--- src/rtl/my_rr_arbiter.sv ---
// rtl/my_rr_arbiter.sv - three-requester round-robin arbiter with hold timeout and handover gap
// Optional grant/preempt counters are enabled by defining MY_RR_ARBITER_STATS_EN.
module my_rr_arbiter #(
  parameter int HOLD_W   = 5,
  parameter int HOLD_MAX = 16,
  parameter int CNT_W    = 16
) (
  input  logic             clk,
  input  logic             rst,
  input  logic             req_a,
  input  logic             req_b,
  input  logic             req_c,
  output logic             gnt_a,
  output logic             gnt_b,
  output logic             gnt_c,
  output logic [1:0]       owner,
  output logic             busy,
  output logic             preempt
`ifdef MY_RR_ARBITER_STATS_EN
  ,
  output logic [CNT_W-1:0] cnt_a,
  output logic [CNT_W-1:0] cnt_b,
  output logic [CNT_W-1:0] cnt_c,
  output logic [CNT_W-1:0] cnt_preempt
`endif
);

  typedef enum logic [1:0] {
    S_IDLE    = 2'd0,
    S_GRANT   = 2'd1,
    S_RELEASE = 2'd2
  } state_t;

  localparam logic [1:0] NONE = 2'd3;

  state_t            state_q, state_d;
  logic [1:0]        owner_q, owner_d;
  logic [1:0]        last_q, last_d;
  logic [HOLD_W-1:0] hold_q, hold_d;
  logic              preempt_q, preempt_d;
  logic [2:0]        gnt_q, gnt_d;
  logic              busy_q, busy_d;

  logic [2:0] req_v;
  logic [2:0] own_mask;
  logic [2:0] others;
  logic [1:0] pick;
  logic       owner_req;
  logic       timeout;

  if (CNT_W < 1 || HOLD_MAX < 2 || HOLD_MAX > (2 ** HOLD_W) - 1) begin : g_bad_params
  end

  // First requester after `last` in the cyclic order A -> B -> C -> A.
  function automatic logic [1:0] rr_pick(input logic [1:0] last, input logic [2:0] req);
    int idx;
    rr_pick = NONE;
    for (int k = 3; k >= 1; k--) begin
      idx = (int'(last) + k) % 3;
      if (req[idx]) rr_pick = 2'(idx);
    end
  endfunction

  assign req_v = {req_c, req_b, req_a};
  assign pick  = rr_pick(last_q, req_v);

  always_comb begin
    own_mask = 3'b000;
    case (owner_q)
      2'd0:    own_mask = 3'b001;
      2'd1:    own_mask = 3'b010;
      2'd2:    own_mask = 3'b100;
      default: own_mask = 3'b000;
    endcase
  end

  assign owner_req = |(req_v & own_mask);
  assign others    = req_v & ~own_mask;
  assign timeout   = (hold_q == HOLD_W'(HOLD_MAX - 1));

  always_ff @(posedge clk) begin
    if (rst) begin
      state_q   <= S_IDLE;
      owner_q   <= NONE;
      last_q    <= 2'd2;
      hold_q    <= '0;
      preempt_q <= 1'b0;
      gnt_q     <= 3'b000;
      busy_q    <= 1'b0;
    end else begin
      state_q   <= state_d;
      owner_q   <= owner_d;
      last_q    <= last_d;
      hold_q    <= hold_d;
      preempt_q <= preempt_d;
      gnt_q     <= gnt_d;
      busy_q    <= busy_d;
    end
  end

  always_comb begin
    state_d = state_q;
    case (state_q)
      S_IDLE, S_RELEASE: state_d = (pick != NONE) ? S_GRANT : S_IDLE;
      S_GRANT: begin
        if (!owner_req || (timeout && (|others))) state_d = S_RELEASE;
      end
      default: state_d = S_IDLE;
    endcase
  end

  // Release takes priority over timeout, so a simultaneous drop never pulses preempt.
  always_comb begin
    owner_d   = owner_q;
    last_d    = last_q;
    hold_d    = hold_q;
    preempt_d = 1'b0;
    case (state_q)
      S_IDLE, S_RELEASE: begin
        owner_d = pick;
        hold_d  = '0;
      end
      S_GRANT: begin
        if (!owner_req) begin
          owner_d = NONE;
          last_d  = owner_q;
          hold_d  = '0;
        end else if (timeout && (|others)) begin
          owner_d   = NONE;
          last_d    = owner_q;
          hold_d    = '0;
          preempt_d = 1'b1;
        end else if (!timeout) begin
          hold_d = hold_q + HOLD_W'(1);
        end
      end
      default: begin
        owner_d = NONE;
        hold_d  = '0;
      end
    endcase
    gnt_d  = (owner_d == NONE) ? 3'b000 : (3'b001 << owner_d);
    busy_d = (owner_d != NONE);
  end

  assign gnt_a   = gnt_q[0];
  assign gnt_b   = gnt_q[1];
  assign gnt_c   = gnt_q[2];
  assign owner   = owner_q;
  assign busy    = busy_q;
  assign preempt = preempt_q;

`ifdef MY_RR_ARBITER_STATS_EN
  logic [CNT_W-1:0] cnt_a_q, cnt_b_q, cnt_c_q, cnt_p_q;
  logic [2:0]       gnt_rise;

  assign gnt_rise = gnt_d & ~gnt_q;

  always_ff @(posedge clk) begin
    if (rst) begin
      cnt_a_q <= '0;
      cnt_b_q <= '0;
      cnt_c_q <= '0;
      cnt_p_q <= '0;
    end else begin
      if (gnt_rise[0]) cnt_a_q <= cnt_a_q + CNT_W'(1);
      if (gnt_rise[1]) cnt_b_q <= cnt_b_q + CNT_W'(1);
      if (gnt_rise[2]) cnt_c_q <= cnt_c_q + CNT_W'(1);
      if (preempt_d)   cnt_p_q <= cnt_p_q + CNT_W'(1);
    end
  end

  assign cnt_a       = cnt_a_q;
  assign cnt_b       = cnt_b_q;
  assign cnt_c       = cnt_c_q;
  assign cnt_preempt = cnt_p_q;
`endif

endmodule

--- config.mk ---
export PLATFORM = ihp-sg13g2
export DESIGN_NAME = my_rr_arbiter
export DESIGN_NICKNAME = d
export VERILOG_FILES = /design/src/rtl/my_rr_arbiter.sv
export SDC_FILE = /design/constraint.sdc
export NUM_CORES = 1
export LEC_CHECK = 0
export ABC_CLOCK_PERIOD_IN_PS = 1270
export BUFFER_PORTS_ARGS = -buffer_cell sg13g2_buf_1
export CORE_AREA = 20 20 83 86
export CTS_CLUSTER_DIAMETER = 150
export DETAILED_ROUTE_END_ITERATION = 10
export DIE_AREA = 0 0 103 106
export GPL_TIMING_DRIVEN = 0
export HOLD_SLACK_MARGIN = 0.1
export PLACE_DENSITY = 0.68
export RECOVER_POWER = 50
export SLEW_MARGIN = 5
export SYNTH_ARGS = -nofsm -noshare
export SYNTH_HDL_FRONTEND = slang
export SYNTH_SLANG_ARGS = --single-unit
--- constraint.sdc ---
create_clock -name clk -period 1.27 [get_ports clk]
set_clock_uncertainty 0.15 [all_clocks]
set_input_delay 0.254 -clock clk [delete_from_list [all_inputs] [get_ports clk]]
set_output_delay 0.254 -clock clk [all_outputs]
set_load 0.02 [all_outputs]
After elaboration in Yosys (flattened, before gate mapping)
Index checks and enable logic that the tools add are counted.
Widths: inputs -> output; s select.
- register bits after elaboration: 16
- output and inout port bits: 7
- reductions and logical operators: 12
- $lt $le $gt $ge: 3
- mux-type cells: 22
- add/sub/neg operators: 4
- shift operators: 1
- divide/modulo/power cells: 3
- bitwise operators: 5
- equal/unequal tests: 10
- operators with widths (cell ; count):
    $lt 32x4->1 const B ; 3
    $mod 32x3->32 const B ; 3
    $mux 2 ; 8
    $pmux 3 s3 ; 1
    $reduce_or 3->1 ; 3
    $mux 1 ; 8
    $pmux 2 s2 ; 2
    $add 2x2->3 const B ; 2
    $and 3x3->3 ; 2
    $bmux 1 s2 ; 3
    $eq 2x2->1 const B ; 3
    $ne 2x2->1 const B ; 3
    $add 5x1->5 const B ; 1
    $eq 5x4->1 const B ; 1
    $eq 2x1->1 const B ; 2
    $logic_not 2->1 ; 2
    $reduce_or 2->1 ; 2
    $reduce_or 4->1 ; 1
    $add 2x1->3 const B ; 1
    $not 3->3 ; 1
    $shl 1x2->3 const A ; 1
    $ne 2x1->1 const B ; 1
    $not 1->1 ; 2
    $reduce_and 2->1 ; 1
    other kinds (3) ; 3

Logic depth before layout (Yosys ltp)
Gate-level depths: netlist of the first run.
- depth after elaboration: 11
- mapped depth: 6
- mapped depth without buffers: 5

Least setup slack after synthesis of the first run
No wires, ideal clock.
- kind: flip-flop to flip-flop
- start point: register owner_q[1] (netlist: owner[1])
- end point: register gnt_q[2]
- data required time: 990 ps
- clock period less this slack: 1249 ps
- stages on the path, launching flop included: 7
- arrival time: 969 ps
- path slack: 21 ps
- buffers on the path: 1
- path through: dfrbpq_1 mux2_1 o21ai_1 or3_1 buf_4 a22oi_1 nor3_1
- cells in the longest elaborated chain, start to end: 11
- elaborated cells on any way between the ends: 16
- those cells by class: eq/ne: 3; shift: 1; mux: 4; bitwise: 3; reduce/logical: 5
- ends and longest elaborated chain (element ; RTL line ; RTL):
    from (decl) ; 37 ; logic [1:0] owner_q, owner_d;
    from (signal assigned) ; 92 ; owner_q <= owner_d;
    $eq 2x2->1 (tied with other cells) ; 69 ; case (owner_q)
    $pmux 3 s3 ; 69 ;
    $not 3->3 ; 78 ; assign others = req_v & ~own_mask;
    $and 3x3->3 ; 78 ;
    $reduce_or 3->1 ; 128 ; end else if (timeout && (|others)) begin
    $logic_and 1x1->1 ; 128 ;
    $mux 2 ; 128 ;
    $mux 2 * ; 124 ; if (!owner_req) begin
    $pmux 2 s2 * ; 118 ; case (state_q)
    $eq 2x2->1 ; 142 ; gnt_d = (owner_d == NONE) ? 3'b000 : (3'b001 << owner_d);
    $reduce_or 2->1 (no source line) ; - ;
    to (signal assigned) ; 96 ; gnt_q <= gnt_d;
    to (decl) ; 41 ; logic [2:0] gnt_q, gnt_d;
Mark *: on every way between the ends. The rest lies on a longest branch, timed or not.
A chain may end at the register's enable or synchronous reset.

Worst setup path after layout of the first run
- start point: register hold_q[3]
- end point: register last_q[0]
- cells in the longest elaborated chain, start to end: 4
- ends and longest elaborated chain (element ; RTL line ; RTL):
    from (decl) ; 39 ; logic [HOLD_W-1:0] hold_q, hold_d;
    from (signal assigned) ; 94 ; hold_q <= hold_d;
    $eq 5x4->1 ; 79 ; assign timeout = (hold_q == HOLD_W'(HOLD_MAX - 1));
    $logic_and 1x1->1 ; 128 ;
    $ne 2x1->1 (no source line) ; - ;
    $reduce_and 2->1 (no source line) ; - ;
    to (signal assigned) ; 93 ; last_q <= last_d;
    to (decl) ; 38 ; logic [1:0] last_q, last_d;
Every way passes these cells.

==> metrics.md, run 1 <==
| Metric | Value |
|---|---|
| Final hold vios | `0` |
| TritonCTS clock tree | `built` |
| Worst slew pin tran | `around 0.31 ns` |
| RSZ-0062 raised after global routing | `yes` |
| Metal4 Routed Length | `87 µm` |
| Initial Util | `0.393` |
| H-tree depth | `2` |
| Skew-Pair Late Insertion Delay | `0.19 ns` |
| # Taps | `0` |
| Dominant synthesized flop cell | `dfrbpq_1` |
| Hold Path End | `hold_q[4]$_SDFFE_PP0N_` |
| Number of synthesized register bits | `16` |
| Clock Sinks | `16` |
| Most frequent cell after synthesis | `dfrbpq_1` |
| All-Layer GR Usage | `0.0374` |
| Vias in the first global route | `722` |
| Top routing layer in use | `Metal4` |
| Pins Over Slew Limit | `0` |
| Top cells by area, synth | `dfrbpq_1 53%, nor2_1 4.4%, nand2_1 3.9%` |
| CP startpoint kind | `flop` |
| Setup CP Type | `reg -> reg` |
| Average size of a mapped cell | `roughly 17 µm²` |
| Final period util | `1.02` |
| Slew margin rel. | `0.877` |
| CP arrival | `1.21 ns` |
| Row count | `16` |
| Hold_sp | `hold_q[4]$_SDFFE_PP0N_` |
| Largest net degree at the start of global routing | `9` |
| Placer Congestion | `around 0.48` |
| Metal3 wire length | `roughly 1.3 mm` |
| Core Footprint | `roughly 3800 µm²` |
| Fillers | `approximately 230` |
| Final Net Count | `roughly 140` |
| Hold Crit Class | `reg -> reg` |
| Area grow syn2layout | `24.5%` |
| Worst-path clk slew | `0.06 ns` |
| Netlist cell types | `25` |
| Worst reg2reg path startpoint | `hold_q[3]$_SDFFE_PP0N_` |
| Post-route ant nets | `0` |
| First-pass GRT wire length | `approximately 4.2 mm` |
| Yosys warnings | `1` |
| Synthesized cell area | `1480 µm²` |
| F_max | `773 MHz` |
| CTS Root Cell | `buf_2` |
| Num ports | `12` |
| Die footprint | `between 10,000 and 15,000 µm²` |
| Port bufs | `11` |
| Status | `finished, violations left` |
| Sequential area share after synthesis | `0.529` |
| CP peak stage delay | `between 0.2 and 0.3 ns` |
| Metal2 Wirelength | `1.20 mm` |
| Critical path's slowest cell | `nor3_1` |
| Cts bufs inserted | `5` |
| Synth cell count leaders | `16 x dfrbpq_1, 9 x nor2_1, 8 x nand2_1, 5 x a21oi_1, 5 x nor2b_1` |
| Critical Path RT | `1.19 ns` |
| Synth area leader | `dfrbpq_1` |
| Power density over the cells | `about 670 nW/µm²` |
| Max clock buf depth | `2` |
| Number of remaining DRC errors | `0` |
| WHS | `roughly 0.15 ns` |
| Max Fanout on Critical Path | `4` |
| Setup ws final | `-0.0230 ns` |
| DP Wirelength | `between 1.5 and 2 mm` |
| Synth top area share | `0.529` |
| CP Capture Type | `flop` |
| Max-Cap Viols | `0` |
| Static Leak | `around 130 nW` |
| # setup viols final | `2` |
| Worst-path cell chain | `nand4_1 -> or2_1 -> nor3_1 -> a221oi_1 -> a21oi_1` |
| WL/cell | `around 20 µm` |
| TNS Setup | `-0.0345 ns` |
| Violated checks | `setup timing` |
| Peak VDD IR | `0.00468 V` |
| Overflow after GRT | `0` |
| Initial antenna violation count | `0` |
| Vias per cell | `5.68` |
| FF-to-FF path depth | `5` |
| Post-Synthesis Cells | `88` |
| Die H | `106 µm` |
| Hold depth | `1` |
| DRT iter0 DRCs | `71` |
| Die X | `around 100 µm` |
| CP Buf/Inv Count | `0` |
| Pre-Repair DR Iteration Count | `4` |
| Vias | `~740` |
| Total wire length | `about 2.6 mm` |
| Max-fanout violation count | `0` |
| Largest delay contributor family on the critical path | `simple AND/OR/NAND/NOR gates` |
| Antenna cells | `0` |
| R2R Path End | `last_q[0]$_SDFFE_PP0P_` |
| Tmin final | `approximately 1.3 ns` |
| R2R setup slack | `-0.02 ns` |
| Layout cell share with drive strength beyond 1 | `0.123` |
==> kinds of logic after synthesis <==
logic type,count (synthesis),share of synthesized area
AO/OA/AOI/OAI,15,0.104
XOR/XNOR,1,0.00979
buffers and inverters,4,0.0208
flip-flops,16,0.529
multiplexers,3,0.0367
other,1,0.00490
AND/OR/NAND/NOR,48,0.295
==> final cells by class <==
class / instances / area [µm²] / share of cell area
Clock buffer: 5 / 45.4 / 0.0246
Multi-Input combinational cell: 67 / 679 / 0.368
Sequential cell: 16 / 795 / 0.431
Timing Repair Buffer: 22 / 169 / 0.0914
Tie cell: 16 / 116 / 0.0629
Inverter: 3 / 18.1 / 0.00983
Buffer: 1 / 23.6 / 0.0128
==> registers in the layout, summed over array words and instances, names as in the netlist <==
| signal | count |
|---|---|
| hold_q | 5 |
| gnt_q | 3 |
| last_q | 2 |
| owner | 2 |
| state_q | 2 |
| busy | 1 |
| preempt | 1 |
==> placed cells by master (no fill, tap or decap), drive strengths merged, types with 3 or more instances in the layout <==
cell and n:
nand2 8, and3 3, nor4 3, dfrbpq 16
and2 4, nor3 4, nand3 3, nor2 9
o21ai 4, tiehi 16, nor2b 5, inv 3
buf 27, a21oi 5, a22oi 3, mux2 3
==> where the power goes <==
part	internal [mW]	switching, mW
Combinational	0.101	0.142
Clock	0.0779	0.110
Sequential	0.769	0.0318
Total	0.948	0.283
==> worst max path at each step <==
stage / startpoint / end / cells past startpoint
3_3_place_gp: req_a / gnt_q[2]$_SDFF_PP0_ / 7
3_5_place_dp: req_a / gnt_q[2]$_SDFF_PP0_ / 7
6_report: hold_q[3]$_SDFFE_PP0N_ / last_q[0]$_SDFFE_PP0P_ / 5
2_1_floorplan: owner[1]$_SDFF_PP1_ / gnt_q[2]$_SDFF_PP0_ / 6
5_1_grt: hold_q[0]$_SDFFE_PP0N_ / owner[0]$_SDFF_PP1_ / 6
4_1_cts: hold_q[3]$_SDFFE_PP0N_ / owner[0]$_SDFF_PP1_ / 6
==> per-stage QoR <==
stage | worst slack (ns) | util | instances | instance area (µm²) | power [mW]
4_1_cts | 0.00682 | 0.483 | 127 | 1820 | 1.24
2_1_floorplan | 0.0209 | - | 103 | 1590 | 0.964
6_report | -0.0230 | 0.489 | 130 | 1850 | 1.23
3_5_place_dp | -0.167 | 0.443 | 114 | 1670 | 1.03
3_3_place_gp | -0.153 | 0.443 | 114 | 1670 | 1.02
5_1_grt | -0.104 | 0.489 | 130 | 1850 | 1.30
==> worst reg2reg max path, delay by kind of cell, from the launching register on <==
| kind | cells | stage delay [ns] |
|---|---|---|
| DFF | 1 | 0.20 |
| AOI/OAI and AO/OA | 2 | 0.25 |
| and+or+nand+nor | 3 | 0.59 |
==> routing by layer <==
metal | track usage | vias up
Metal5 | 0 | -
Metal4 | 0 | 0
Metal3 | 0.0639 | 21
Metal2 | 0.0892 | 328
Metal1 | - | 390
==> what timing repair did <==
item | CTS | global route
cloned | 0 | 0
pin swaps | 6 | 4
hold endpoints to repair | 1 | 0
resized for setup | 10 | 0
endpoints found under the setup margin | 11 | 12
setup buffers | 7 | 3
hold buffers | 1 | 0
Note: power is estimated with default switching activity, not from simulation.
==> run 2, diff against run 1 <==
--- a/config.mk
+++ b/config.mk
@@ -7,13 +7,12 @@
 export LEC_CHECK = 0
 export ABC_CLOCK_PERIOD_IN_PS = 1270
 export BUFFER_PORTS_ARGS = -buffer_cell sg13g2_buf_1
-export CORE_AREA = 20 20 83 86
+export CORE_AREA = 18 18 81 84
 export CTS_CLUSTER_DIAMETER = 150
 export DETAILED_ROUTE_END_ITERATION = 10
-export DIE_AREA = 0 0 103 106
+export DIE_AREA = 0 0 99 102
 export GPL_TIMING_DRIVEN = 0
 export HOLD_SLACK_MARGIN = 0.1
-export PLACE_DENSITY = 0.68
 export RECOVER_POWER = 50
 export SLEW_MARGIN = 5
 export SYNTH_ARGS = -nofsm -noshare
==> metrics.md, run 2 (synthesized netlist as in run 1, its figures left out) <==
| Metric | Value |
|---|---|
| Worst-path cell chain | `nand4_1 -> or2_1 -> or3_1 -> buf_8 -> a22oi_1 -> buf_2 -> nand2_2` |
| Vias in the first global route | `roughly 800` |
| Core Footprint | `4010 µm²` |
| Worst slew pin tran | `approximately 0.23 ns` |
| Hold_sp | `hold_q[4]$_SDFFE_PP0N_` |
| Metal2 Wirelength | `roughly 1.8 mm` |
| Largest net degree at the start of global routing | `9` |
| Layout Utilization | `0.484` |
| Max-fanout violation count | `0` |
| RSZ-0062 raised after global routing | `yes` |
| WHS | `around 0.16 ns` |
| H-tree depth | `2` |
| Most frequent cells in the layout | `26 x buf_1, 16 x tiehi, 11 x dfrbpq_1` |
| All-Layer GR Usage | `0.0450` |
| Power density over the cells | `~640 nW/µm²` |
| Worst-path clk slew | `approximately 0.05 ns` |
| Total wire length | `~2.8 mm` |
| Critical path's slowest cell | `dfrbpq_2` |
| Max-Cap Viols | `0` |
| Vias per cell | `~5.6` |
| Pre-Repair DR Iteration Count | `4` |
| Die footprint | `10,100 µm²` |
| Slew margin rel. | `0.910` |
| Overflow after GRT | `0` |
| Tmin final | `roughly 1.3 ns` |
| Max clock buf depth | `2` |
| Final Net Count | `146` |
| Max Fanout on Critical Path | `6` |
| Worst reg2reg path startpoint | `hold_q[1]$_SDFFE_PP0N_` |
| Num ports | `12` |
| DRT iter0 DRCs | `56` |
| Crit path from | `hold_q[1]$_SDFFE_PP0N_` |
| Layout cell share with drive strength beyond 1 | `0.165` |
| Non-Filler Cell Area, Final | `around 1900 µm²` |
| First-pass GRT wire length | `around 4.8 mm` |
| Hold Crit Class | `reg -> reg` |
| Placer Congestion | `about 0.45` |
| Final period util | `0.995` |
| TNS Setup | `0 ns` |
| Most common cell after layout, fill and taps aside | `buf_1` |
| CP peak stage delay | `~0.19 ns` |
| Largest regs | `hold_q: 5 flops, gnt_q: 3 flops` |
| Die H | `approximately 100 µm` |
| Post-route ant nets | `0` |
| Vias | `around 780` |
| Pins Over Slew Limit | `0` |
| Placed instance area | `between 1500 and 2000 µm²` |
| Skew-Pair Late Insertion Delay | `approximately 0.19 ns` |
| CP Buf/Inv Count | `2` |
| # Taps | `0` |
| Largest Register | `hold_q` |
| Tot Pwr | `1.25 mW` |
| Largest delay contributor family on the critical path | `simple AND/OR/NAND/NOR gates` |
| Peak VDD IR | `about 0.0047 V` |
| CP startpoint kind | `flop` |
| Metal3 wire length | `roughly 900 µm` |
| CP arrival | `1.18 ns` |
| DP Wirelength | `1.94 mm` |
| Final hold vios | `0` |
| Setup CP Type | `reg -> reg` |
| Max reg flops | `5` |
| Status | `finished, final reports clean` |
| Area grow syn2layout | `30.8%` |
| F_max | `slightly below 800 MHz` |
| CP Capture Type | `flop` |
| Row count | `17` |
| Antenna cells | `0` |
| Initial Util | `0.370` |
| WL/cell | `roughly 20 µm` |
| TritonCTS clock tree | `built` |
| Critical Path RT | `between 1 and 1.5 ns` |
| Initial antenna violation count | `0` |
| Number of remaining DRC errors | `0` |
| Clock Sinks | `16` |
| Metal4 Routed Length | `99 µm` |
| Cts bufs inserted | `5` |
| Static Leak | `136 nW` |
| Die X | `around 99 µm` |
| CTS Root Cell | `buf_2` |
| # setup viols final | `0` |
| Port bufs | `11` |
run 2: changes by cell type in the layout (fill, tap and decap cells not counted), sizes merged:
cell / previous run / this run
buf: 27 / 36
run 2: path summary, 6_finish.rpt:
kind | end | slack [ns] | cells past startpoint
max | state_q[0]$_SDFFE_PP0P_ | 0.006 | 7
min | hold_q[4]$_SDFFE_PP0N_ | 0.16 | 1
max reg2reg | state_q[0]$_SDFFE_PP0P_ | 0.006 | 7
min reg2reg | hold_q[4]$_SDFFE_PP0N_ | 0.16 | 1
run 2: worst reg2reg max path, delay by kind of cell, from the launching register on:
kind	cells	stage delay, ns
AOI/OAI and AO/OA	1	0.08
and+or+nand+nor	4	0.51
buffers and inverters	2	0.23
DFF	1	0.19
run 2: cell type report:
type,count,area [µm²]
Tie cell,16,116
Multi-Input combinational cell,67,697
Timing Repair Buffer,31,247
Clock buffer,5,45.4
Sequential cell,16,793
Buffer,1,23.6
Inverter,3,18.1
Fill cell,245,2070
run 2: power by group:
part | total, mW | switching, mW | internal [mW]
clock | 0.187 | 0.110 | 0.0778
combinational | 0.256 | 0.144 | 0.111
sequential | 0.802 | 0.0341 | 0.768
total | 1.25 | 0.288 | 0.957
run 2: through the flow:
step	std cells	setup slack, ns
2_1_floorplan	103	0.0209
3_3_place_gp	114	-0.130
3_5_place_dp	114	-0.120
4_1_cts	137	0.00244
5_1_grt	139	-0.0761
6_report	139	0.00641
run 2: what timing repair did:
action,4_1_cts,5_1_grt
endpoints found under the setup margin,10,11
setup buffers,17,3
gates cloned,0,0
pin swaps,6,8
hold buffers,1,0
endpoints found under the hold margin,1,0
resized for setup,8,7
run 2: per-layer routing:
metal   track usage  share of wire  vias up
Metal5            0         0.0032        -
Metal4            0          0.035        4
Metal3       0.0554           0.33       24
Metal2        0.133           0.64      343
Metal1            -              -      408
==> run 3, diff against run 2 <==
--- a/config.mk
+++ b/config.mk
@@ -5,7 +5,7 @@
 export SDC_FILE = /design/constraint.sdc
 export NUM_CORES = 1
 export LEC_CHECK = 0
-export ABC_CLOCK_PERIOD_IN_PS = 1270
+export ABC_CLOCK_PERIOD_IN_PS = 1500
 export BUFFER_PORTS_ARGS = -buffer_cell sg13g2_buf_1
 export CORE_AREA = 18 18 81 84
 export CTS_CLUSTER_DIAMETER = 150
==> constraint.sdc (replaced) <==
create_clock -name clk -period 1.5 [get_ports clk]
set_clock_uncertainty 0.15 [all_clocks]
set_input_delay 0.3 -clock clk [delete_from_list [all_inputs] [get_ports clk]]
set_output_delay 0.3 -clock clk [all_outputs]
set_load 0.02 [all_outputs]
==> metrics.md, run 3 (synthesized netlist as in run 1, its figures left out) <==
| Metric | Value |
|---|---|
| Hold_sp | `hold_q[4]$_SDFFE_PP0N_` |
| Post-route ant nets | `0` |
| Largest regs | `hold_q: 5 flops, gnt_q: 3 flops` |
| All-Layer GR Usage | `0.0406` |
| Max clock buf depth | `2` |
| Status | `finished, final reports clean` |
| Num ports | `12` |
| Metal3 wire length | `~860 µm` |
| # setup viols final | `0` |
| Final period util | `0.903` |
| CP startpoint kind | `flop` |
| # Taps | `0` |
| Initial antenna violation count | `0` |
| DP Wirelength | `slightly below 2 mm` |
| Die X | `around 99 µm` |
| Setup CP Type | `reg -> reg` |
| Vias | `between 600 and 700` |
| RSZ-0062 raised after global routing | `no` |
| Max-Cap Viols | `0` |
| R2R Path End | `gnt_q[2]$_SDFF_PP0_` |
| Layout cell share with drive strength beyond 1 | `0.0583` |
| Largest net degree at the start of global routing | `9` |
| H-tree depth | `2` |
| Final Non-Filler Cells | `120` |
| Total wire length | `~2.5 mm` |
| Worst slew pin tran | `about 0.26 ns` |
| Layout Utilization | `0.432` |
| CP Capture Type | `flop` |
| Vias per cell | `between 5 and 6` |
| FF-to-FF path depth | `6` |
| Vias in the first global route | `slightly above 700` |
| Metal2 Wirelength | `between 1.5 and 2 mm` |
| Max Fanout on Critical Path | `7` |
| Placer Congestion | `0.452` |
| Pre-Repair DR Iteration Count | `4` |
| Hold depth | `1` |
| Slew margin rel. | `0.895` |
| Cts bufs inserted | `5` |
| Top routing layer in use | `Metal4` |
| Pins Over Slew Limit | `0` |
| Cell total after placement | `114` |
| Critical path's slowest cell | `dfrbpq_1` |
| Area grow syn2layout | `16.9%` |
| Most frequent cells in the layout | `16 x dfrbpq_1, 16 x tiehi, 11 x buf_1` |
| Number of remaining DRC errors | `0` |
| Critical Path RT | `1.41 ns` |
| Final hold vios | `0` |
| Worst-path clk slew | `around 0.06 ns` |
| Setup Buffers After CTS | `0` |
| Hold Path End | `hold_q[4]$_SDFFE_PP0N_` |
| Hold Crit Class | `reg -> reg` |
| R2R setup slack | `around 0.15 ns` |
| F_max | `around 740 MHz` |
| Peak VDD IR | `0.00318 V` |
| Initial Util | `0.370` |
| Die footprint | `10,100 µm²` |
| Max reg flops | `5` |
| Die H | `102 µm` |
| Antenna cells | `0` |
| TritonCTS clock tree | `built` |
| Worst-path cell chain | `inv_1 -> nor4_1 -> or3_1 -> buf_4 -> a22oi_1 -> nor3_1` |
| Row count | `17` |
| Largest Register | `hold_q` |
| First-pass GRT wire length | `~4.3 mm` |
| CP arrival | `about 1.3 ns` |
| DRT iter0 DRCs | `70` |
| CP peak stage delay | `~0.24 ns` |
| Metal4 Routed Length | `about 56 µm` |
| Port bufs | `11` |
| Max-fanout violation count | `0` |
| Power density over the cells | `591 nW/µm²` |
| Final Net Count | `approximately 130` |
| Skew-Pair Late Insertion Delay | `~0.19 ns` |
| WL/cell | `20.4 µm` |
| Tmin final | `1.35 ns` |
| Worst reg2reg path startpoint | `owner[0]$_SDFF_PP1_` |
| Static Leak | `148 nW` |
| Overflow after GRT | `0` |
| Core Footprint | `~4000 µm²` |
| Clock Sinks | `16` |
| CTS Root Cell | `buf_2` |
| TNS Setup | `0 ns` |
-- run 3: repair_timing --
action / 4_1_cts / 5_1_grt
hold buffers: 0 / 1
endpoints found under the hold margin: 0 / 1
setup endpoints to repair: 0 / 0
resized for setup: 0 / 0
-- run 3: worst max-delay path, delay by kind of cell (launching register included) --
kind | cells | cell delay (ns)
simple gates | 3 | 0.48
flops | 1 | 0.24
buf+inv | 2 | 0.22
compound gates | 1 | 0.14
-- run 3: layer usage --
metal / global-route usage / vias up
Metal3: 0.0528 / 11
Metal2: 0.116 / 301
Metal1: - / 369
Metal4: 0 / 0
Metal5: 0 / -
-- run 3: area by class of cell --
type                    instances  area, µm²
plain buffers                   1       14.5
clock buffers                   5       45.4
fillers                       245       2280
inverters                       3       16.3
multi-input cells              67        660
flip-flops and latches         16        784
tie cells                      16        116
repair buffers                 12       96.2
-- run 3: worst max-delay path by stage --
| stage | startpoint | end | cells after the start |
|---|---|---|---|
| final | owner[0]$_SDFF_PP1_ | gnt_q[2]$_SDFF_PP0_ | 6 |
| after floorplan | owner[1]$_SDFF_PP1_ | gnt_q[2]$_SDFF_PP0_ | 6 |
| after global routing | owner[0]$_SDFF_PP1_ | gnt_q[2]$_SDFF_PP0_ | 6 |
| after global placement | req_a | gnt_q[2]$_SDFF_PP0_ | 7 |
| after CTS | hold_q[1]$_SDFFE_PP0N_ | state_q[0]$_SDFFE_PP0P_ | 6 |
| after detailed placement | req_a | gnt_q[2]$_SDFF_PP0_ | 7 |
-- run 3: where the power goes --
group	switching (mW)	internal, mW
combinational	0.106	0.0792
clock	0.0932	0.0659
sequential	0.0320	0.648
total	0.231	0.793
-- run 3: stage by stage --
step / area, µm² / hold WS (ns) / worst slack [ns] / power (mW)
floorplan: 1590 / 0.118 / 0.251 / 0.816
global placement: 1670 / 0.132 / 0.0536 / 0.867
detailed placement: 1670 / 0.151 / 0.0643 / 0.871
CTS: 1720 / 0.118 / 0.133 / 1.03
global route: 1730 / 0.180 / 0.00169 / 1.08
finish: 1730 / 0.163 / 0.145 / 1.02
